### src/rtl/cnn_phase_sequencer_if.sv
// Control bundle between the CNN phase sequencer and the solver top level.
// slave = the sequencer itself, master = whatever drives go/abort/fin/sp_en.
interface cnn_phase_sequencer_if #(
   parameter int NUM_PH = 5,
   parameter int DRV_W  = 3
);
   logic              i_go;
   logic              i_abort;
   logic [NUM_PH-1:0] i_fin;
   logic [NUM_PH-1:0] i_sp_en;
   logic [NUM_PH-1:0] o_phase_en;
   logic [DRV_W-1:0]  o_driver;
   logic              o_reset_slave;
   logic              o_busy;
   logic              o_done;
   logic              o_timeout;

   modport master (
      output i_go, i_abort, i_fin, i_sp_en,
      input  o_phase_en, o_driver, o_reset_slave, o_busy, o_done, o_timeout
   );

   modport slave (
      input  i_go, i_abort, i_fin, i_sp_en,
      output o_phase_en, o_driver, o_reset_slave, o_busy, o_done, o_timeout
   );
endinterface

### src/rtl/cnn_phase_sequencer.sv
// Moore master FSM: runs NUM_QUAD step-1 engines then step 2, each phase with READ/WAIT/WRITE write-backs.
// Optional READ-stall watchdog enabled by defining CNN_SEQ_WATCHDOG_EN.
//
// state     | meaning
// S_IDLE    | children held in reset, waiting for go
// S_READ    | engine p enabled, watching fin[p] / sp_en[p]
// S_WAIT    | scratchpad write-back settle, WAIT_CYCLES long
// S_WRITE   | one-cycle scratchpad write, then back to READ(p)
// S_DONE    | one-cycle completion pulse
// S_TIMEOUT | one-cycle watchdog pulse (watchdog build only)
module cnn_phase_sequencer #(
   parameter int NUM_QUAD       = 4,
   parameter int DRV_W          = 3,
   parameter int WAIT_CYCLES    = 1,
   parameter int TIMEOUT_CYCLES = 4096
) (
   input logic                  clk,
   input logic                  reset,
   cnn_phase_sequencer_if.slave bus
);
   localparam int NUM_PH = NUM_QUAD + 1;
   localparam int PH_W   = (NUM_PH > 1) ? $clog2(NUM_PH) : 1;
   localparam int WC_W   = $clog2(WAIT_CYCLES + 1);
   localparam logic [PH_W-1:0] P_LAST  = PH_W'(NUM_PH - 1);
   localparam logic [WC_W-1:0] WC_LOAD = WC_W'(WAIT_CYCLES - 1);

   if (((1 << DRV_W) - 1) <= NUM_QUAD || WAIT_CYCLES < 1 || TIMEOUT_CYCLES < 1) begin : g_bad_params
      $error("cnn_phase_sequencer: illegal parameter combination");
   end

   typedef enum logic [2:0] {
      S_IDLE, S_READ, S_WAIT, S_WRITE, S_DONE, S_TIMEOUT
   } state_t;

   state_t          r_state, w_state_next;
   logic [PH_W-1:0] r_p, w_p_next;
   logic [WC_W-1:0] r_wcnt, w_wcnt_next;
   logic            w_fin_p, w_sp_p, w_wd_expired;

   assign w_fin_p = bus.i_fin[r_p];
   assign w_sp_p  = bus.i_sp_en[r_p];

`ifdef CNN_SEQ_WATCHDOG_EN
   localparam int WD_W = $clog2(TIMEOUT_CYCLES + 1);
   localparam logic [WD_W-1:0] WD_LAST = WD_W'(TIMEOUT_CYCLES - 1);
   logic [WD_W-1:0] r_wd;

   // Counts consecutive quiet READ cycles; any exit from READ or any event clears it.
   always_ff @(posedge clk or posedge reset) begin
      if (reset)
         r_wd <= '0;
      else if (r_state == S_READ && w_state_next == S_READ && !w_fin_p && !w_sp_p)
         r_wd <= r_wd + WD_W'(1);
      else
         r_wd <= '0;
   end

   assign w_wd_expired = (r_wd == WD_LAST);
`else
   assign w_wd_expired = 1'b0;
`endif

   always_ff @(posedge clk or posedge reset) begin
      if (reset) begin
         r_state <= S_IDLE;
         r_p     <= '0;
         r_wcnt  <= '0;
      end else begin
         r_state <= w_state_next;
         r_p     <= w_p_next;
         r_wcnt  <= w_wcnt_next;
      end
   end

   always_comb begin
      w_state_next = r_state;
      w_p_next     = r_p;
      w_wcnt_next  = r_wcnt;
      case (r_state)
         S_IDLE: begin
            w_p_next = '0;
            if (bus.i_go) w_state_next = S_READ;
         end
         S_READ: begin
            if (bus.i_abort) begin
               w_state_next = S_IDLE;
            end else if (w_fin_p) begin
               if (r_p == P_LAST) w_state_next = S_DONE;
               else               w_p_next     = r_p + PH_W'(1);
            end else if (w_sp_p) begin
               w_state_next = S_WAIT;
               w_wcnt_next  = WC_LOAD;
            end else if (w_wd_expired) begin
               w_state_next = S_TIMEOUT;
            end
         end
         S_WAIT: begin
            if (bus.i_abort)        w_state_next = S_IDLE;
            else if (r_wcnt == '0)  w_state_next = S_WRITE;
            else                    w_wcnt_next  = r_wcnt - WC_W'(1);
         end
         S_WRITE:   w_state_next = bus.i_abort ? S_IDLE : S_READ;
         S_DONE:    w_state_next = S_IDLE;
         S_TIMEOUT: w_state_next = S_IDLE;
         default:   w_state_next = S_IDLE;
      endcase
   end

   logic [NUM_PH-1:0] w_phase_en;
   logic [DRV_W-1:0]  w_driver;
   logic              w_reset_slave, w_busy, w_done, w_timeout;

   always_comb begin
      w_phase_en    = '0;
      w_driver      = '1;
      w_reset_slave = 1'b0;
      w_busy        = 1'b1;
      w_done        = 1'b0;
      w_timeout     = 1'b0;
      case (r_state)
         S_IDLE: begin
            w_reset_slave = 1'b1;
            w_busy        = 1'b0;
         end
         S_READ: begin
            w_phase_en = NUM_PH'(1) << r_p;
            w_driver   = DRV_W'(r_p);
         end
         S_WAIT, S_WRITE: w_driver = DRV_W'(r_p);
         S_DONE:          w_done   = 1'b1;
`ifdef CNN_SEQ_WATCHDOG_EN
         S_TIMEOUT:       w_timeout = 1'b1;
`endif
         default: ;
      endcase
   end

   assign bus.o_phase_en    = w_phase_en;
   assign bus.o_driver      = w_driver;
   assign bus.o_reset_slave = w_reset_slave;
   assign bus.o_busy        = w_busy;
   assign bus.o_done        = w_done;
   assign bus.o_timeout     = w_timeout;
endmodule

### src/flat_wrapper.sv
// flat-port wrapper written by rule: the top's interface ports become plain ports
module cnn_phase_sequencer_flat 
#(
   parameter int NUM_QUAD       = 4,
   parameter int DRV_W          = 3,
   parameter int WAIT_CYCLES    = 1,
   parameter int TIMEOUT_CYCLES = 4096
)
  (clk, reset, bus_i_go, bus_i_abort, bus_i_fin, bus_i_sp_en, bus_o_phase_en, bus_o_driver, bus_o_reset_slave, bus_o_busy, bus_o_done, bus_o_timeout);
  cnn_phase_sequencer_if #(.NUM_PH(5), .DRV_W(DRV_W)) bus_i ();
  input logic clk;
  input logic reset;
  input wire logic [$bits(bus_i.i_go)-1:0] bus_i_go;
  input wire logic [$bits(bus_i.i_abort)-1:0] bus_i_abort;
  input wire logic [$bits(bus_i.i_fin)-1:0] bus_i_fin;
  input wire logic [$bits(bus_i.i_sp_en)-1:0] bus_i_sp_en;
  output wire logic [$bits(bus_i.o_phase_en)-1:0] bus_o_phase_en;
  output wire logic [$bits(bus_i.o_driver)-1:0] bus_o_driver;
  output wire logic [$bits(bus_i.o_reset_slave)-1:0] bus_o_reset_slave;
  output wire logic [$bits(bus_i.o_busy)-1:0] bus_o_busy;
  output wire logic [$bits(bus_i.o_done)-1:0] bus_o_done;
  output wire logic [$bits(bus_i.o_timeout)-1:0] bus_o_timeout;
  assign bus_i.i_go = bus_i_go;
  assign bus_i.i_abort = bus_i_abort;
  assign bus_i.i_fin = bus_i_fin;
  assign bus_i.i_sp_en = bus_i_sp_en;
  assign bus_o_phase_en = bus_i.o_phase_en;
  assign bus_o_driver = bus_i.o_driver;
  assign bus_o_reset_slave = bus_i.o_reset_slave;
  assign bus_o_busy = bus_i.o_busy;
  assign bus_o_done = bus_i.o_done;
  assign bus_o_timeout = bus_i.o_timeout;
  cnn_phase_sequencer #(.NUM_QUAD(NUM_QUAD), .DRV_W(DRV_W), .WAIT_CYCLES(WAIT_CYCLES), .TIMEOUT_CYCLES(TIMEOUT_CYCLES)) u_core (.clk(clk), .reset(reset), .bus(bus_i));
endmodule
### config.mk
export PLATFORM = ihp-sg13g2
export DESIGN_NAME = cnn_phase_sequencer_flat
export DESIGN_NICKNAME = d
export VERILOG_FILES = /design/src/rtl/cnn_phase_sequencer_if.sv /design/src/rtl/cnn_phase_sequencer.sv /design/src/flat_wrapper.sv
export SDC_FILE = /design/constraint.sdc
export NUM_CORES = 1
export LEC_CHECK = 0
export ABC_AREA = 1
export BUFFER_PORTS_ARGS = -buffer_cell sg13g2_buf_2
export CELL_PAD_IN_SITES_DETAIL_PLACEMENT = 1
export CELL_PAD_IN_SITES_GLOBAL_PLACEMENT = 1
export CORE_AREA = 30 30 93 96
export CTS_BUF_LIST = sg13g2_buf_8
export CTS_CLUSTER_SIZE = 8
export DETAILED_ROUTE_END_ITERATION = 12
export DIE_AREA = 0 0 123 126
export PLACE_DENSITY = 0.67
export SLEW_MARGIN = 30
export SYNTH_ARGS = -nofsm -noshare
export SYNTH_HDL_FRONTEND = slang
export SYNTH_SLANG_ARGS = --single-unit
### constraint.sdc
create_clock -name clk -period 0.8 [get_ports clk]
set_input_delay 0.24 -clock clk [delete_from_list [all_inputs] [get_ports clk]]
set_output_delay 0.24 -clock clk [all_outputs]
set_load 0.01 [all_outputs]
==> metrics.md, run 1 <==
| Metric | Value |
|---|---|
| Clk network pwr share | between 10% and 20% |
| H-tree lvl count | 1 |
| Register area share after synthesis | 26.3% |
| Final Net Count | 179 |
| Die X | 123 um |
| Int Pwr | 1.74 mW |
| Post-Syn Nets | 114 |
| Post-DR vias/cell | between 4 and 5 |
| Reg clk slew, reported paths | around 0.020 ns |
| Hpwl dp | 2830 um |
| CP Max Fanout | 3 |
| RSZ-0062 raised after global routing | true |
| Initial Utilization | ~28% |
| Total power | between 2 and 3 mW |
| Slowest stage delay, CP | approximately 0.19 ns |
| Failing checks | setup timing |
| Row count | 17 |
| Critical path class | reg2out |
| Max Cap Violations | 0 |
| GRT Total Usage | 3.14% |
| Sequential Area | approximately 300 um^2 |
| Max clock buf depth | 2 |
| Hold Crit Class | in2reg |
| Sw frac | 39.7% |
| Routed Antenna Nets | 0 |
| CTS buffer count | 3 |
| Leak pwr | 129 nW |
| Wire per inst | roughly 21 um |
| Headroom to the max-slew limit | slightly above 90% |
| Critical Path RT | 0.56 ns |
| Vias post-DR | 787 |
| Well Taps | 0 |
| Outcome | finished, violations left |
| Io pins | 26 |
| Tcrit/Tclk final | 131% |
| Achievable clock frequency | 957 MHz |
| Fill cells | 325 |
| Arr. time, crit path | roughly 0.8 ns |
| Power Density | 1590 nW/um^2 |
| Slew Limit Fails | 0 |
| Syn Area/Cell | ~11 um^2 |
| Wire length of the first global-routing pass | 5530 um |
| Worst path top cell family by delay | simple AND/OR/NAND/NOR gates |
| IO Port Bufs | 24 |
| Largest net degree at the start of global routing | 8 |
| Die area | 15500 um^2 |
| Final WS setup | -0.245 ns |
| Yosys reg bits | 6 |
| Area of the multi-input gates | 731 um^2 |
| Pre-CTS worst setup slack | -0.198 ns |
| Slew @ Worst Pin | 0.176 ns |
| TritonCTS clock tree | built |
| Synth cell types | 17 |
| Post-Layout Inst Area | 1820 um^2 |
| CP Capture Type | primary output |
| Grt ovf | 0 |
| Comb pwr share | between 60% and 70% |
| CTS Sinks | 6 |
| Buf/Inv on CP | 2 |
| Routability Congestion | about 0.49 |
| Sequential power share | between 20% and 30% |
| Max-fanout violation count | 0 |
| Post-Syn Instances | 100 |
| Cell Area, Placed | 1520 um^2 |
| Final hold vios | 0 |
| Sw Pwr | 1.14 mW |
| Critical Path Start Type | flop |
| Peak supply drop | 0.00952 V |
| DRT iter0 DRCs | 18 |
| DRC viols | 0 |
| Syn. warnings | 1 |
| Ant. Diodes | 0 |
| DRT Pass-1 Iters | 4 |
| Clk Tree Root Cell | buf_8 |
| Initial antenna violation count | 0 |
| Clock latency on the worst-skew pair | 0.12 ns |
| Vias in the first global route | between 800 and 900 |
| Netlist Area Pre-Place | about 1100 um^2 |
| Core area | roughly 4000 um^2 |
| Drt total wl | ~3500 um |
| Post-Route Skew | roughly 0.0018 ns |
| Share of cells above drive strength 1 | 54.3% |
| Crit-path cells | inv_2 > nor3_2 > nand2_2 > nor3_1 > buf_2 |
| Critical Path Slowest Stage Cell | dfrbpq_2 |
| Die Ht | 126 um |
| Minimum clock period after layout | between 1 and 1.5 ns |
| Layout area overhead | 62.7% |
| Setup-failing EPs final | 17 |
==> power by group through the flow <==
stage | sequential [mW] | combinational (mW) | clock, mW
after global routing | 0.661 | 2.09 | 0.389
after floorplan | 0.648 | 0.857 | 0
after detailed placement | 0.640 | 1.51 | 0
after global placement | 0.635 | 1.47 | 0
after CTS | 0.644 | 1.80 | 0.372
final | 0.653 | 1.86 | 0.369
==> final timing paths <==
kind,start,endpoint,slack (ns),cells past startpoint
max in group asynchronous,reset,u_core.r_p[0]$_DFFE_PP0P_,0.34,2
worst min register to register,u_core.r_p[0]$_DFFE_PP0P_,u_core.r_p[0]$_DFFE_PP0P_,0.41,3
worst max-delay path,u_core.r_state[0]$_DFFE_PP0P_,bus_o_phase_en[2],-0.25,5
worst max register to register,u_core.r_p[0]$_DFFE_PP0P_,u_core.r_p[2]$_DFFE_PP0P_,-0.23,13
min in group asynchronous,reset,u_core.r_state[0]$_DFFE_PP0P_,0.44,2
worst min-delay path,bus_i_go,u_core.r_state[0]$_DFFE_PP0P_,0.39,4
==> sequential cells by signal (all words and copies together) (netlist names) <==
signal and cells:
u_core.r_p 3, u_core.r_state 3
==> synthesized netlist by cell type, drive strengths merged <==
library cell	instances	share of area (%)
buf	2	4.7
a21oi	5	4.1
tielo	1	0.65
and2	1	0.81
inv	18	10
nor2b	4	3.2
nor2	17	12
nand3	8	6.5
nor3	7	7.6
nand2	31	23
dfrbpq	6	26
==> tightest hold or removal path: cells and delay by family <==
family        cells  cell delay (ns)
buf+inv           2             0.13
simple gates      2             0.09
==> layer usage <==
layer | GRT usage (%) | routed length (um)
Metal3 | 4.05 | 1280
Metal5 | 0 | 0
Metal4 | 0 | 0
Metal2 | 9.17 | 2240
==> logic make-up after synthesis <==
| kind of cell | share of synthesized area (%) |
|---|---|
| compound gates | 4.06 |
| other cells | 0.649 |
| flops | 26.3 |
| simple gates | 53.9 |
| buf+inv | 15.1 |
==> what timing repair did <==
| action | in CTS | in global routing |
|---|---|---|
| setup buffers | 7 | 3 |
| hold buffers | 0 | 0 |
| resized for setup | 28 | 11 |
| endpoints found under the setup margin | 17 | 17 |
| pin swaps | 9 | 8 |
| hold endpoints to repair | 0 | 0 |
==> through the flow <==
stage | hold WS [ns] | util [%] | cells | setup TNS [ns]
after floorplan | 0.320 | - | 100 | -0.438
after global placement | 0.393 | 38.0 | 151 | -1.81
after detailed placement | 0.396 | 38.0 | 151 | -2.11
after CTS | 0.386 | 43.8 | 162 | -3.14
after global routing | 0.403 | 45.3 | 164 | -4.14
final | 0.393 | 45.3 | 164 | -3.02
==> final cells by class <==
cell class / instances / area share [%]
multi-input combinational: 73 / 40.2
tie: 1 / 0.399
sequential: 6 / 16.6
inverter: 18 / 6.99
clock buffer: 3 / 3.89
timing repair buffer: 62 / 31.6
clock inverter: 1 / 0.299
==> cell usage in the layout, fill, tap and decap left out <==
cell type / count
buf_2: 29
buf_1: 28
nand2_2: 17
nand2_1: 14
nor2_2: 13
inv_2: 9
inv_1: 9
nand3_1: 8
buf_8: 7
nor2_1: 4
nor3_2: 4
dfrbpq_2: 4
nor3_1: 3
a21oi_1: 3
nor2b_1: 2
nor2b_2: 2
a21oi_2: 2
dfrbpq_1: 2
inv_8: 1
and2_1: 1
tielo: 1
buf_4: 1
(Power assumes the default switching activity.)
==> run 2: changes to the inputs <==
==> constraint.sdc (replaced) <==
create_clock -name clk -period 0.8 [get_ports clk]
set_input_delay 0.16 -clock clk [delete_from_list [all_inputs] [get_ports clk]]
set_output_delay 0.16 -clock clk [all_outputs]
set_load 0.01 [all_outputs]
==> metrics.md, run 2 (same netlist as run 1, synthesis figures left out) <==
| Metric | Value |
|---|---|
| Outcome | finished, violations left |
| Failing checks | setup timing |
| TritonCTS clock tree | built |
| Clock latency on the worst-skew pair | 0.12 ns (about the same) |
| Max Cap Violations | 0 (unchanged) |
| Max clock buf depth | 2 (unchanged) |
| Initial Utilization | 27.9% (unchanged) |
| Largest net degree at the start of global routing | 8 (unchanged) |
| Headroom to the max-slew limit | 93.9% (+0.90 points) |
| Routability Congestion | 0.497 (+0.77%) |
| Hold Path Origin | bus_i_go |
| Grt ovf | 0 (unchanged) |
| Share of cells above drive strength 1 | 52.7% (-1.5 points) |
| Initial antenna violation count | 0 (unchanged) |
| Io pins | 26 (unchanged) |
| Hold-critical path depth | 4 (unchanged) |
| Worst R2R Path Depth | 13 (unchanged) |
| Final Net Count | 180 (+0.56%) |
| CP Max Fanout | 5 (+2) |
| Vias post-DR | 770 (-2.2%) |
| Final hold vios | 0 (unchanged) |
| Wire length of the first global-routing pass | 5440 um (-1.6%) |
| WHS Endpoint | u_core.r_state[0]$_DFFE_PP0P_ |
| Peak supply drop | 0.0297 V (+210%) |
| DRT iter0 DRCs | 38 (+20) |
| Slew Limit Fails | 0 (unchanged) |
| Arr. time, crit path | 1.01 ns (+0.20 ns) |
| Layout area overhead | 64.9% |
| CP Capture Type | flop |
| IO Port Bufs | 24 (unchanged) |
| RSZ-0062 raised after global routing | true |
| Final WS setup | -0.210 ns (+0.0355 ns) |
| Die X | 123 um (unchanged) |
| Sequential Area | 303 um^2 (+0.60%) |
| Post-Route Skew | 0.00193 ns (+0.000154 ns) |
| Critical Path Start Type | flop |
| Setup_tns | -2.49 ns (+0.525 ns) |
| Setup-failing EPs final | 17 (unchanged) |
| Fill cells | 318 (-2.2%) |
| Well Taps | 0 (unchanged) |
| Largest regs | u_core.r_p (3), u_core.r_state (3) |
| Hold Crit Class | in2reg |
| Critical path class | reg2reg |
| H-tree lvl count | 1 (unchanged) |
| Most frequent cells in the layout | buf_2 (30), buf_1 (26), nand2_2 (16) |
| CTS buffer count | 3 (unchanged) |
| Clk Tree Root Cell | buf_8 |
| Wire per inst | 21.7 um (+1.2%) |
| DRT Pass-1 Iters | 4 (unchanged) |
| Ant. Diodes | 0 (unchanged) |
| RR Startpoint | u_core.r_p[0]$_DFFE_PP0P_ |
| Hpwl dp | 2890 um (+2.2%) |
| Power Density | 1640 nW/um^2 (+3.2%) |
| Achievable clock frequency | 990 MHz (+3.5%) |
| Die area | 15500 um^2 (unchanged) |
| Reg2Reg Capture Point | u_core.r_p[1]$_DFFE_PP0P_ |
| Core area | 4010 um^2 (unchanged) |
| Row count | 17 (unchanged) |
| Leak pwr | 129 nW (about the same) |
| Die Ht | 126 um (unchanged) |
| Post-DR vias/cell | 4.67 (-2.8%) |
| Routed Antenna Nets | 0 (unchanged) |
| DRC viols | 0 (unchanged) |
| Minimum clock period after layout | 1.01 ns (-0.0355 ns) |
| Vias in the first global route | 852 (-2.9%) |
| Area of the multi-input gates | 711 um^2 (-2.7%) |
| Reg clk slew, reported paths | 0.02 ns (about the same) |
| Most common cell after layout, fill and taps aside | buf_2 |
| Register-to-register setup slack | -0.21 ns (+0.02 ns) |
| Max-fanout violation count | 0 (unchanged) |
| CTS Sinks | 6 (unchanged) |
| WHS | 0.310 ns (-0.0824 ns) |
| GRT Total Usage | 3.12% (-0.013 points) |
| Tcrit/Tclk final | 126% (-4.4 points) |
| Slew @ Worst Pin | 0.153 ns (-0.0226 ns) |
| Drt total wl | 3590 um (+1.8%) |
| Critical Path RT | 0.80 ns (+0.24 ns) |
[run 2: cell count changes in the layout (fill, tap and decap cells not counted), sizes merged]
| cell | delta |
|---|---|
| buf | +1 |
[run 2: report_power, final]
part           switching [mW]  internal (mW)
sequential             0.0820          0.583
combinational           0.999          0.983
clock                  0.0912          0.278
total                    1.17           1.84
[run 2: metrics by stage]
stage	instances	area [um^2]	power [mW]	utilization [%]	setup slack, ns
after floorplan	100	1120	1.51	-	-0.0840
after global placement	151	1520	2.10	37.9	-0.183
after detailed placement	151	1520	2.15	37.9	-0.223
after CTS	164	1780	2.90	44.3	-0.207
after global routing	165	1840	3.24	46.0	-0.299
final	165	1840	3.02	46.0	-0.210
[run 2: per-layer routing]
layer | wire length (um) | track usage, %
Metal3 | 1190 | 3.80
Metal2 | 2400 | 9.44
Metal4 | 0 | 0
Metal5 | 0 | 0
[run 2: final cells by class]
type | count | share of cell area, %
Clock buffer | 3 | 3.84
Clock inverter | 1 | 0.295
Inverter | 18 | 6.99
Multi-Input combinational cell | 73 | 38.6
Sequential cell | 6 | 16.4
Tie cell | 1 | 0.394
Timing Repair Buffer | 63 | 33.5
[run 2: worst max-delay path, stage by stage, from the launching register on]
cell and delay, ns:
dfrbpq_2 0.21, buf_8 0.09, inv_8 0.02, nand3_1 0.08
inv_1 0.06, nor2_2 0.04, nand2_2 0.03, nand2_2 0.05
nand2_2 0.04, nand2_2 0.05, nand2_2 0.06, nand2_2 0.06
nand2_1 0.04, nand2_1 0.06
[run 2: what timing repair did]
item / CTS / global route
setup endpoints to repair: 17 / 17
setup buffers: 10 / 4
hold buffers: 0 / 0
pin swaps: 11 / 9
cloned: 0 / 0
resized for setup: 30 / 11
[run 2: worst max-delay path by stage]
stage                         startpoint                            end  cells past startpoint
2_1_floorplan  u_core.r_p[0]$_DFFE_PP0P_  u_core.r_state[0]$_DFFE_PP0P_                     11
3_3_place_gp   u_core.r_p[0]$_DFFE_PP0P_      u_core.r_p[2]$_DFFE_PP0P_                     12
3_5_place_dp   u_core.r_p[1]$_DFFE_PP0P_  u_core.r_state[0]$_DFFE_PP0P_                     10
4_1_cts        u_core.r_p[0]$_DFFE_PP0P_      u_core.r_p[2]$_DFFE_PP0P_                     12
5_1_grt        u_core.r_p[0]$_DFFE_PP0P_      u_core.r_p[1]$_DFFE_PP0P_                     13
6_report       u_core.r_p[0]$_DFFE_PP0P_      u_core.r_p[1]$_DFFE_PP0P_                     13
